$ cat src/rtl/temp_uart_reporter_pkg.sv
// Shared types and constants for the temperature-to-UART reporter.
package adt_uart_pkg;

  // Top-level message sequencing states
  typedef enum logic [2:0] {
    IDLE = 3'd0,
    LOAD = 3'd1,
    SEND = 3'd2,
    NEXT = 3'd3,
    DONE = 3'd4
  } state_t;

  localparam logic [7:0] PLUS  = 8'h2B;
  localparam logic [7:0] MINUS = 8'h2D;
  localparam logic [7:0] ZERO  = 8'h30;
  localparam logic [7:0] QMARK = 8'h3F;
  localparam logic [7:0] CR    = 8'h0D;
  localparam logic [7:0] LF    = 8'h0A;

  localparam int MSG_LEN = 6;

  // Digits 0-9 become '0'..'9'; any non-BCD nibble is flagged as '?'
  function automatic logic [7:0] bcd_to_ascii(input logic [3:0] digit);
    logic [7:0] result;
    if (digit > 4'd9) begin
      result = QMARK;
    end else begin
      result = ZERO + {4'd0, digit};
    end
    return result;
  endfunction

endpackage

$ cat src/rtl/uart_tx_byte.sv
// 8N1 byte transmitter: start bit, eight data bits LSB first, one stop bit.
module uart_tx_byte
  import adt_uart_pkg::*;
#(
  parameter int CLKS_PER_BIT = 868
) (
  input  logic       clk,
  input  logic       rst_n,
  input  logic       tx_start,
  input  logic [7:0] tx_data,
  output logic       txd,
  output logic       tx_busy,
  output logic       tx_done
);

  localparam int BW = $clog2(CLKS_PER_BIT);
  localparam logic [BW-1:0] BAUD_LAST = BW'(CLKS_PER_BIT - 1);
  // tx_done is raised one cycle early so it is visible during the last stop-bit cycle,
  // letting the sequencer queue the next byte with only a single gap cycle.
  localparam logic [BW-1:0] DONE_AT   = BW'(CLKS_PER_BIT - 2);

  logic [BW-1:0] baud_r;
  logic [3:0]    bit_r;
  logic [9:0]    shift_r;
  logic          txd_r;
  logic          busy_r;
  logic          done_r;

  // Frame shifter with baud and bit counters; line idles high
  always_ff @(posedge clk or negedge rst_n) begin
    if (!rst_n) begin
      baud_r  <= '0;
      bit_r   <= 4'd0;
      shift_r <= 10'h3FF;
      txd_r   <= 1'b1;
      busy_r  <= 1'b0;
      done_r  <= 1'b0;
    end else begin
      done_r <= 1'b0;
      if (!busy_r) begin
        baud_r <= '0;
        bit_r  <= 4'd0;
        if (tx_start) begin
          shift_r <= {1'b1, tx_data, 1'b0};
          txd_r   <= 1'b0;
          busy_r  <= 1'b1;
        end else begin
          txd_r <= 1'b1;
        end
      end else begin
        if ((bit_r == 4'd9) && (baud_r == DONE_AT)) begin
          done_r <= 1'b1;
        end
        if (baud_r == BAUD_LAST) begin
          baud_r <= '0;
          if (bit_r == 4'd9) begin
            busy_r <= 1'b0;
            txd_r  <= 1'b1;
          end else begin
            bit_r   <= bit_r + 4'd1;
            shift_r <= {1'b1, shift_r[9:1]};
            txd_r   <= shift_r[1];
          end
        end else begin
          baud_r <= baud_r + BW'(1);
        end
      end
    end
  end

  assign txd     = txd_r;
  assign tx_busy = busy_r;
  assign tx_done = done_r;

endmodule

$ cat src/rtl/temp_uart_reporter.sv
// Serialises each BCD temperature sample as "<sign><d><d><d>\r\n" over UART,
// with a one-deep newest-wins pending slot for samples arriving mid-message.
module temp_uart_reporter
  import adt_uart_pkg::*;
#(
  parameter int CLK_FREQ_HZ = 100_000_000,
  parameter int BAUD        = 115_200
) (
  input  logic        clk,
  input  logic        rst_n,
  input  logic        temp_valid,
  input  logic        temp_sign,
  input  logic [11:0] bcd_temp,
  output logic        uart_txd,
  output logic        busy,
  output logic        msg_done
);

  localparam int CLKS_PER_BIT = CLK_FREQ_HZ / BAUD;

  generate
    if (CLKS_PER_BIT < 4) begin : g_bad_baud
      $error("temp_uart_reporter: CLKS_PER_BIT must be at least 4");
    end
  endgenerate

  state_t      state_r;
  logic        msg_sign_r;
  logic [11:0] msg_bcd_r;
  logic        pend_r;
  logic        pend_sign_r;
  logic [11:0] pend_bcd_r;
  logic [2:0]  char_idx_r;
  logic        tx_start_r;
  logic [7:0]  tx_data_r;
  logic        busy_r;
  logic        msg_done_r;

  logic        tx_busy_s;
  logic        tx_done_s;

  // Character idx of the message for the given sample
  function automatic logic [7:0] char_at(input logic [2:0] idx, input logic sign,
                                         input logic [11:0] bcd);
    logic [7:0] c;
    case (idx)
      3'd0:    c = sign ? MINUS : PLUS;
      3'd1:    c = bcd_to_ascii(bcd[11:8]);
      3'd2:    c = bcd_to_ascii(bcd[7:4]);
      3'd3:    c = bcd_to_ascii(bcd[3:0]);
      3'd4:    c = CR;
      3'd5:    c = LF;
      default: c = LF;
    endcase
    return c;
  endfunction

  // Message sequencer, pending-sample capture and registered status outputs
  always_ff @(posedge clk or negedge rst_n) begin
    if (!rst_n) begin
      state_r     <= IDLE;
      msg_sign_r  <= 1'b0;
      msg_bcd_r   <= 12'h000;
      pend_r      <= 1'b0;
      pend_sign_r <= 1'b0;
      pend_bcd_r  <= 12'h000;
      char_idx_r  <= 3'd0;
      tx_start_r  <= 1'b0;
      tx_data_r   <= 8'h00;
      busy_r      <= 1'b0;
      msg_done_r  <= 1'b0;
    end else begin
      msg_done_r <= 1'b0;
      tx_start_r <= 1'b0;
      case (state_r)
        IDLE: begin
          if (temp_valid) begin
            msg_sign_r <= temp_sign;
            msg_bcd_r  <= bcd_temp;
            busy_r     <= 1'b1;
            state_r    <= LOAD;
          end else begin
            state_r <= IDLE;
          end
        end
        LOAD: begin
          if (!tx_busy_s) begin
            char_idx_r <= 3'd0;
            tx_data_r  <= char_at(3'd0, msg_sign_r, msg_bcd_r);
            tx_start_r <= 1'b1;
            state_r    <= SEND;
          end else begin
            state_r <= LOAD;
          end
        end
        SEND: begin
          if (tx_done_s) begin
            state_r <= NEXT;
            if (char_idx_r != 3'd5) begin
              tx_data_r  <= char_at(char_idx_r + 3'd1, msg_sign_r, msg_bcd_r);
              tx_start_r <= 1'b1;
            end
          end else begin
            state_r <= SEND;
          end
        end
        NEXT: begin
          if (char_idx_r == 3'd5) begin
            msg_done_r <= 1'b1;
            state_r    <= DONE;
          end else begin
            char_idx_r <= char_idx_r + 3'd1;
            state_r    <= SEND;
          end
        end
        DONE: begin
          if (temp_valid) begin
            msg_sign_r <= temp_sign;
            msg_bcd_r  <= bcd_temp;
            pend_r     <= 1'b0;
            state_r    <= LOAD;
          end else if (pend_r) begin
            msg_sign_r <= pend_sign_r;
            msg_bcd_r  <= pend_bcd_r;
            pend_r     <= 1'b0;
            state_r    <= LOAD;
          end else begin
            busy_r  <= 1'b0;
            state_r <= IDLE;
          end
        end
        default: begin
          busy_r  <= 1'b0;
          state_r <= IDLE;
        end
      endcase
      if (temp_valid && (state_r != IDLE) && (state_r != DONE)) begin
        pend_r      <= 1'b1;
        pend_sign_r <= temp_sign;
        pend_bcd_r  <= bcd_temp;
      end
    end
  end

  uart_tx_byte #(
    .CLKS_PER_BIT(CLKS_PER_BIT)
  ) u_tx (
    .clk     (clk),
    .rst_n   (rst_n),
    .tx_start(tx_start_r),
    .tx_data (tx_data_r),
    .txd     (uart_txd),
    .tx_busy (tx_busy_s),
    .tx_done (tx_done_s)
  );

  assign busy     = busy_r;
  assign msg_done = msg_done_r;

endmodule
$ cat config.mk
export PLATFORM = asap7
export DESIGN_NAME = temp_uart_reporter
export DESIGN_NICKNAME = d
export VERILOG_FILES = /design/src/rtl/temp_uart_reporter_pkg.sv /design/src/rtl/uart_tx_byte.sv /design/src/rtl/temp_uart_reporter.sv
export SDC_FILE = /design/constraint.sdc
export NUM_CORES = 1
export LEC_CHECK = 0
export ABC_AREA = 1
export BUFFER_PORTS_ARGS = -buffer_cell BUFx2_ASAP7_75t_R
export CAP_MARGIN = 5
export CELL_PAD_IN_SITES_DETAIL_PLACEMENT = 0
export CELL_PAD_IN_SITES_GLOBAL_PLACEMENT = 1
export CORE_MARGIN = 2
export CORE_UTILIZATION = 50
export CORNER = TC
export DETAILED_ROUTE_END_ITERATION = 16
export PLACE_DENSITY = 0.81
export SYNTH_ARGS = -nofsm -noshare
export SYNTH_HDL_FRONTEND = slang
export SYNTH_SLANG_ARGS = --single-unit
$ cat constraint.sdc
# times in ps, capacitances in fF
create_clock -name clk -period 620 [get_ports clk]
set_input_delay 62 -clock clk [delete_from_list [all_inputs] [get_ports clk]]
set_output_delay 62 -clock clk [all_outputs]
set_load 1 [all_outputs]
==> results of run 1 <==
-- state kept, by name, summed over array words and instances, names as in the netlist --
register	count
msg_bcd_r	12
pend_bcd_r	12
u_tx.baud_r	10
u_tx.shift_r	8
tx_data_r	6
u_tx.bit_r	4
char_idx_r	3
state_r	2
busy	1
msg_done	1
msg_sign_r	1
pend_r	1
pend_sign_r	1
tx_start_r	1
u_tx.tx_busy	1
u_tx.tx_done	1
u_tx.txd	1
-- logic make-up after synthesis --
kind of cell / synth area share
AND/OR/NAND/NOR: 0.277
buffers and inverters: 0.0976
AO/OA/AOI/OAI: 0.182
flip-flops: 0.434
XOR/XNOR: 0.00835
other: 0.000759
-- power groups by stage --
stage | combinational, mW | clock [mW] | sequential, mW
after global routing | 0.0624 | 0.107 | 0.119
after global placement | 0.0582 | 0 | 0.121
final | 0.0584 | 0.101 | 0.118
after floorplan | 0.0512 | 0 | 0.119
after detailed placement | 0.0587 | 0 | 0.121
after CTS | 0.0588 | 0.103 | 0.118
-- metrics by stage --
step / area [um2] / utilization
after global routing: 64.3 / 0.574
after CTS: 64.3 / 0.574
after detailed placement: 62.3 / 0.556
final: 64.3 / 0.574
after global placement: 62.3 / 0.556
after floorplan: 60.5 / -
-- layout by cell type, fill, tap and decap left out, types with 2 or more instances in the layout --
master / netlist / final
AND2x2: 12 / 12
AND3x1: 23 / 23
AND4x1: 3 / 3
AO21x1: 30 / 30
AOI21x1: 10 / 10
AOI22x1: 14 / 14
BUFx10: 0 / 2
BUFx2: 4 / 20
BUFx3: 5 / 2
BUFx4: 0 / 9
BUFx8: 0 / 3
DFFASRHQNx1: 66 / 66
INVx1: 71 / 71
INVx2: 8 / 8
NAND2x1: 60 / 60
NAND2x2: 4 / 4
NAND3x1: 8 / 8
NOR2x1: 35 / 35
NOR2x2: 2 / 2
NOR3x1: 4 / 4
OA21x2: 18 / 18
OAI21x1: 22 / 22
OR3x1: 8 / 8
OR4x1: 4 / 4
TIEHIx1: 1 / 66
XOR2x2: 3 / 3
-- worst max-delay path, stage by stage (launching register included) --
cell,delay [ps]
DFFASRHQNx1,58
BUFx3,41
INVx1,72
AOI21x1,84
NAND2x1,35
OAI21x1,15
-- cell type report --
class	count	area, um2
well taps	78	2.27
flip-flops and latches	66	25.0
tie cells	66	2.89
multi-input cells	264	27.0
clock buffers	16	2.00
fillers	629	47.7
inverters	80	3.65
repair buffers	20	1.49
-- final timing paths --
| kind | cells after the start | startpoint | to | slack, ps |
|---|---|---|---|---|
| setup / recovery | 5 | u_tx.tx_busy | u_tx.bit_r[0] | 300 |
| hold reg to reg | 1 | u_tx.shift_r[8] | u_tx.shift_r[8] | 57 |
| min in group clk | 3 | bcd_temp[4] | pend_bcd_r[4] | 33 |
| setup reg to reg | 5 | u_tx.tx_busy | u_tx.bit_r[0] | 300 |
| max in group asynchronous | 2 | rst_n | u_tx.shift_r[7] | 436 |
| hold / removal | 1 | rst_n | u_tx.baud_r[7] | 29 |
-- layer usage --
layer	vias to the layer above	wire [um]	share of wire
M6	0	0	0
M3	107	486	0.53
M2	1992	354	0.38
M7	-	0	0
M5	0	30	0.032
M1	1452	-	-
M4	24	53	0.057
==> flow_metrics.py, run 1 <==
metrics = {
    "detailed_routing": {
        "drtAntennaViolNets": 0,
        "vias": 3575,
        "post-route-drc-count": 0,
        "wire_per_inst_um": 1.57,
        "vias_per_cell": 6.06,
        "drt-initial-drc-count": 58,
        "wirelength_um": 925,
        "drt_first_pass_iters": 2,
    },
    "clock_tree": {
        "clock-sinks": 66,
        "cts.hold.buffers_added": 0,
        "cts.path.max_buffers": 2,
        "cts_tree": "done",
        "numCtsBuffers": 9,
        "cts_root_buf": "BUFx4",
        "ctsResizeCount": 0,
        "postCtsSetupRepairBufs": 0,
        "htreeDepth": 3,
        "clkTransAtPathRegs_ps": 21,
        "insertion_delay_ps": 62,
    },
    "placed_design": {
        "dpl.hpwl_um": 701,
        "io_buffers": 18,
        "pre_cts_ws_ps": 304,
        "place_congestion": 0.540,
        "dp_cells": 574,
    },
    "timing": {
        "grt_setup_unrepaired": "no",
        "setup_viol": 0,
        "fmax_ghz": 3.12,
        "clock_skew_ps": 4.12,
        "finalMaxSlewViolations": 0,
        "worstMarginPinSlew_ps": 182,
        "slew_headroom": 0.432,
        "finalHoldViolCount": 0,
        "fin_ws_ps": 300,
        "min_period_ps": 320,
        "tns_ps": 0,
        "whs_ps": 29.0,
        "fin_crit_sh": 0.516,
    },
    "min_path": {
        "hold_class": "in -> async",
    },
    "grt": {
        "grt.total_usage": 0.0550,
        "grt_pass1_vias": 3477,
        "grt_pass1_wl_um": 1570,
        "grt_max_degree": 39,
        "grt-ovfl-total": 0,
        "busiest_layer": "M3",
        "grt_use_m4": 0.0154,
        "use_m2": 0.113,
        "m3_usage": 0.118,
    },
    "power_and_ir_drop": {
        "p_sw_frac": 0.317,
        "combPwrFrac": 0.211,
        "vdd_drop_max_mv": 1.44,
        "p_switching_uw": 88.0,
        "seq_power_share": 0.426,
        "p_per_area_mw_per_mm2": 4310,
        "leakagePower_nw": 43.0,
        "clkPwrFrac": 0.363,
        "p_int_uw": 189,
        "power.total_uw": 277,
    },
    "yosys": {
        "yosysMostFrequentCell": "INVx1",
        "syn_area_per_cell_um2": 0.135,
        "synthTopCellsByCount": "71 x INVx1, 66 x DFFASRHQNx1, 60 x NAND2x1",
        "synth_seq_cells": 66,
        "synthCells": 428,
        "ys.warnings.count": 1,
        "synth_seq_area_share": 0.434,
        "synthFlopType": "DFFASRHQNx1",
        "yosys.area.top_type": "DFFASRHQNx1",
        "ys_top_cells_by_area": "DFFASRHQNx1 43%, NAND2x1 9.1%, INVx1 5.4%, NOR2x1 5.3%, AO21x1 4.6%",
        "async_flop_share": 1.00,
        "syn_area_um2": 57.6,
        "synth_top_area_share": 0.434,
        "yosysUniqueCellTypes": 31,
    },
    "layout": {
        "final_cells": 590,
        "antenna_cells": 0,
        "layout.nets": 523,
        "final_layout_size_suffix_gt1_frac": 0.168,
        "area_growth_pct": 11.5,
    },
    "floorplanning": {
        "dieHeight_um": 14.7,
        "floorplan.initialDensity": 0.515,
        "core-area_um2": 112,
        "rows": 39,
        "die_w_um": 14.7,
        "floorplan.die_area_um2": 217,
        "io_pins": 19,
    },
    "run_status": {
        "status": "finished clean",
    },
    "setup_path": {
        "crit_path_end_kind": "register",
        "worst_ep_arrival_time_ps": 374,
        "crit_required_ps": 673,
        "critPathMaxFanout": 19,
        "critPathLaunchType": "register",
        "worstSetupPathType": "reg -> reg",
    },
    "flow_run": {
        "maxCapViolations": 0,
    },
}
(Power assumes the default switching activity.)
==> run 2, diff against run 1 <==
==> constraint.sdc (replaced) <==
# times in ps, capacitances in fF
create_clock -name clk -period 300 [get_ports clk]
set_input_delay 30 -clock clk [delete_from_list [all_inputs] [get_ports clk]]
set_output_delay 30 -clock clk [all_outputs]
set_load 1 [all_outputs]
==> run 2 against run 1 <==
Net effect:
- flip-flop and latch count unchanged
- clock power up 99%
- fmax up 15%
- clock skew down 0.10 ps
- worst hold slack worse by 16 ps
- non-clock buffer count up 23
- critical path depth unchanged
- sequential share of layout area down 1.1 points
- register-to-register slack worse by 280 ps
- sequential power up 110%
- wire length up 3.7%
- first-iteration DRC count up 84%
- largest power group unchanged
==> flow_metrics.py, run 2 (same netlist as run 1, synthesis figures left out) <==
metrics = {
    "power_and_ir_drop": {
        "power.total_uw": 573,
        "leakagePower_nw": 45.2,
        "vdd_drop_max_mv": 2.90,
        "p_per_area_mw_per_mm2": 8670,
    },
    "grt": {
        "grt-ovfl-total": 0,
        "grt.total_usage": 0.0568,
        "grt_max_degree": 38,
        "grt_pass1_vias": 3603,
        "grt_pass1_wl_um": 1630,
    },
    "layout": {
        "final_common_cell": "INVx1",
        "final.fill_count": 644,
        "antenna_cells": 0,
        "layout_common_cells": "71 x INVx1, 66 x DFFASRHQNx1, 66 x TIEHIx1",
        "ff_latch_area_um2": 25.0,
        "top_regs": "msg_bcd_r x12, pend_bcd_r x12, u_tx.baud_r x10",
        "final_layout_size_suffix_gt1_frac": 0.202,
        "area_growth_pct": 14.6,
        "final_cells": 612,
        "layout.nets": 546,
        "multi_input_area_um2": 27.0,
        "design_area_um2": 66.1,
    },
    "clock_tree": {
        "clock-sinks": 66,
        "postCtsSetupRepairBufs": 0,
        "cts_tree": "done",
        "numCtsBuffers": 9,
        "clkTransAtPathRegs_ps": 22,
        "ctsResizeCount": 0,
        "insertion_delay_ps": 62,
        "htreeDepth": 3,
        "cts_root_buf": "BUFx4",
        "cts.path.max_buffers": 2,
    },
    "flow_run": {
        "maxCapViolations": 0,
    },
    "placed_design": {
        "dpl_cell_area_um2": 63.2,
        "dp_cells": 583,
        "dpl.hpwl_um": 707,
        "io_buffers": 18,
        "place_congestion": 0.519,
    },
    "timing": {
        "finalMaxSlewViolations": 0,
        "min_period_ps": 279,
        "clock_skew_ps": 4.02,
        "setup_viol": 0,
        "finalHoldViolCount": 0,
        "worstMarginPinSlew_ps": 182,
        "fin_crit_sh": 0.929,
        "tns_ps": 0,
        "grt_setup_unrepaired": "no",
        "fmax_ghz": 3.59,
        "slew_headroom": 0.431,
    },
    "setup_path": {
        "crit_slowest_cell": "DFFASRHQNx1",
        "slowest_delay_ps": 82,
        "crit_required_ps": 342,
        "critPathLaunchType": "register",
        "worstSetupPathType": "reg -> reg",
        "critPathMaxFanout": 26,
        "crit_path_end_kind": "register",
        "r2r_cells": 5,
        "cp_cell_sequence": "NAND2x2 -> NOR2x2 -> AND2x2 -> OA21x2 -> AOI22x1",
        "worst_ep_arrival_time_ps": 320,
    },
    "run_status": {
        "status": "finished clean",
    },
    "detailed_routing": {
        "vias": 3748,
        "wirelength_um": 959,
        "drt_first_pass_iters": 3,
        "drt-initial-drc-count": 107,
        "wire_per_inst_um": 1.57,
        "vias_per_cell": 6.12,
        "drtAntennaViolNets": 0,
        "post-route-drc-count": 0,
    },
    "min_path": {
        "hold_class": "in -> async",
    },
    "floorplanning": {
        "floorplan.die_area_um2": 217,
        "rows": 39,
        "floorplan.initialDensity": 0.515,
        "die_w_um": 14.7,
        "io_pins": 19,
        "dieHeight_um": 14.7,
        "core-area_um2": 112,
    },
}
run 2: changes by cell type in the layout (fill, tap and decap cells not counted), sizes merged:
cell,before,now
BUF,36,57
INV,80,81
run 2: final timing paths:
| kind | start | end | slack, ps |
|---|---|---|---|
| worst max-delay path | state_r[1] | msg_bcd_r[10] | 21 |
| worst min-delay path | rst_n | u_tx.baud_r[7] | 13 |
| worst max register to register | state_r[1] | msg_bcd_r[10] | 21 |
| worst min register to register | u_tx.shift_r[8] | u_tx.shift_r[8] | 57 |
| max in group asynchronous | rst_n | msg_bcd_r[10] | 179 |
| min in group clk | temp_valid | busy | 16 |
run 2: final cells by class:
type	instances	share of cell area
Clock buffer	14	0.0271
Clock inverter	1	0.00110
Timing Repair Buffer	43	0.0516
Sequential cell	66	0.379
Multi-Input combinational cell	264	0.408
Tap cell	78	0.0344
Inverter	80	0.0552
Tie cell	66	0.0437
run 2: per-layer routing:
layer	track usage	share of wire	vias to the layer above	routed length (um)
M7	0	0	-	0
M2	0.119	0.38	2106	361
M1	-	-	1497	-
M4	0.0196	0.065	24	62
M5	0.0182	0.029	0	28
M6	0	0	0	0
M3	0.120	0.53	121	507
run 2: power breakdown:
group / switching, mW / internal (mW) / total, mW
Clock: 0.0904 / 0.110 / 0.201
Combinational: 0.0752 / 0.0523 / 0.128
Sequential: 0.0217 / 0.223 / 0.244
run 2: stage by stage:
stage | setup slack, ps | utilization | hold WS [ps]
finish | 21.3 | 0.590 | 13.1
global route | 11.5 | 0.590 | 13.3
CTS | 24.3 | 0.589 | 0.145
detailed placement | 23.8 | 0.564 | 56.9
global placement | 27.6 | 0.564 | 56.7
floorplan | 51.0 | - | 3.33
run 2: worst max-delay path, delay by kind of cell, from the launching register on:
kind | cells | cell delay (ps)
and+or+nand+nor | 3 | 106
DFF | 1 | 82
AOI/OAI and AO/OA | 2 | 59
run 2: what timing repair did:
action	CTS	global route
endpoints found under the hold margin	14	1
endpoints found under the setup margin	0	0
hold buffers	13	1
==> run 3, diff against run 2 <==
--- a/config.mk
+++ b/config.mk
@@ -11,10 +11,10 @@
 export CELL_PAD_IN_SITES_DETAIL_PLACEMENT = 0
 export CELL_PAD_IN_SITES_GLOBAL_PLACEMENT = 1
 export CORE_MARGIN = 2
-export CORE_UTILIZATION = 50
+export CORE_UTILIZATION = 45
 export CORNER = TC
 export DETAILED_ROUTE_END_ITERATION = 16
-export PLACE_DENSITY = 0.81
+export PLACE_DENSITY = 0.74
 export SYNTH_ARGS = -nofsm -noshare
 export SYNTH_HDL_FRONTEND = slang
 export SYNTH_SLANG_ARGS = --single-unit
==> run 3 against run 2 <==
Net effect:
- die area up 8.0%
- worst hold slack got worse by 8.5 ps
- sequential power about the same
- critical endpoint is now msg_bcd_r[1]
==> flow_metrics.py, run 3 (same netlist as run 1, synthesis figures left out) <==
metrics = {
    "setup_path": {
        "critPathLaunchType": "register",
        "crit_slowest_cell": "DFFASRHQNx1",
        "slowest_delay_ps": 82,
        "worst_ep_arrival_time_ps": 329,
        "crit_path_end_kind": "register",
        "worstSetupPathType": "reg -> reg",
        "cp_cell_sequence": "NAND2x2 -> NOR2x1 -> AO21x2 -> INVx2 -> AOI22x1",
        "crit_required_ps": 354,
        "critPathMaxFanout": 15,
        "path_delay_family": "flip-flops",
        "cp.buffers_inverters": 1,
    },
    "detailed_routing": {
        "wire_per_inst_um": 1.59,
        "post-route-drc-count": 0,
        "m4_length_um": 70,
        "vias": 3744,
        "vias_per_cell": 6.06,
        "drt_first_pass_iters": 4,
        "wirelength_um": 981,
        "routed-wl-m3_um": 445,
        "m2_length_um": 439,
        "drt-initial-drc-count": 106,
        "drtAntennaViolNets": 0,
    },
    "layout": {
        "final_layout_size_suffix_gt1_frac": 0.205,
        "final_cells": 618,
        "final_common_cell": "INVx1",
        "layout_common_cells": "71 x INVx1, 66 x DFFASRHQNx1, 66 x TIEHIx1",
        "design_area_um2": 66.4,
        "final_util": 0.534,
        "antenna_cells": 0,
        "area_growth_pct": 15.1,
        "layout.nets": 548,
        "top_regs": "msg_bcd_r x12, pend_bcd_r x12, u_tx.baud_r x10",
    },
    "power_and_ir_drop": {
        "leakagePower_nw": 45.8,
        "vdd_drop_max_mv": 5.97,
        "p_per_area_mw_per_mm2": 8730,
        "power.total_uw": 579,
    },
    "clock_tree": {
        "cts_tree": "done",
        "clkTransAtPathRegs_ps": 22,
        "clock-sinks": 66,
        "ctsResizeCount": 0,
        "cts.path.max_buffers": 2,
        "insertion_delay_ps": 63,
        "cts_root_buf": "BUFx4",
        "numCtsBuffers": 9,
        "htreeDepth": 3,
    },
    "timing": {
        "whs_ps": 4.56,
        "fin_crit_sh": 0.915,
        "clock_skew_ps": 3.55,
        "slew_headroom": 0.521,
        "worstMarginPinSlew_ps": 153,
        "fin_ws_ps": 25.5,
        "grt_setup_unrepaired": "no",
        "fmax_ghz": 3.64,
        "min_period_ps": 274,
        "tns_ps": 0,
        "finalHoldViolCount": 0,
        "finalMaxSlewViolations": 0,
        "setup_viol": 0,
    },
    "placed_design": {
        "io_buffers": 18,
        "pre_cts_ws_ps": 28.8,
        "dp_cells": 589,
        "place_congestion": 0.551,
        "dpl_cell_area_um2": 63.5,
        "dpl.hpwl_um": 747,
    },
    "floorplanning": {
        "floorplan.die_area_um2": 235,
        "io_pins": 19,
        "rows": 41,
        "floorplan.initialDensity": 0.464,
        "dieHeight_um": 15.3,
        "core-area_um2": 124,
        "die_w_um": 15.3,
    },
    "grt": {
        "grt-ovfl-total": 0,
        "grt_pass1_vias": 3526,
        "grt_max_degree": 37,
        "grt.total_usage": 0.0546,
        "grt_pass1_wl_um": 1660,
    },
    "run_status": {
        "status": "finished clean",
    },
    "min_path": {
        "hold_class": "in -> async",
    },
    "flow_run": {
        "maxCapViolations": 0,
    },
}
-- run 3: changes by cell type in the layout (fill, tap and decap cells not counted), sizes merged --
cell	delta
BUF	+1
INV	+1
-- run 3: area by class of cell --
| class | count | area [um2] |
|---|---|---|
| Inverter | 80 | 3.65 |
| Multi-Input combinational cell | 264 | 27.0 |
| Clock buffer | 13 | 1.71 |
| Clock inverter | 2 | 0.190 |
| Fill cell | 706 | 58.0 |
| Sequential cell | 66 | 25.0 |
| Timing Repair Buffer | 45 | 3.59 |
| Tie cell | 66 | 2.89 |
| Tap cell | 82 | 2.39 |
-- run 3: routing by layer --
metal,GRT usage,part of all wire
M2,0.133,0.45
M3,0.0964,0.45
M4,0.0187,0.071
M5,0.0211,0.027
M6,0,0
M7,0,0
-- run 3: repair_timing --
action                    4_1_cts  5_1_grt
hold buffers                   14        0
setup buffers                   0        0
hold endpoints to repair       34        0
-- run 3: path summary, 6_finish.rpt --
check	startpoint	endpoint	slack [ps]	cells past startpoint
hold reg to reg	u_tx.shift_r[8]	u_tx.shift_r[8]	55	1
hold / removal	rst_n	u_tx.bit_r[0]	5	2
setup / recovery	state_r[1]	msg_bcd_r[1]	26	5
max in group asynchronous	rst_n	msg_bcd_r[9]	190	3
setup reg to reg	state_r[1]	msg_bcd_r[1]	26	5
min in group clk	bcd_temp[5]	pend_bcd_r[5]	16	4
-- run 3: report_power, final --
group	leakage [nW]	internal, mW	total, mW	switching, mW
Combinational	32.2	0.0523	0.128	0.0758
Clock	2.46	0.110	0.207	0.0968
Sequential	11.1	0.223	0.244	0.0217
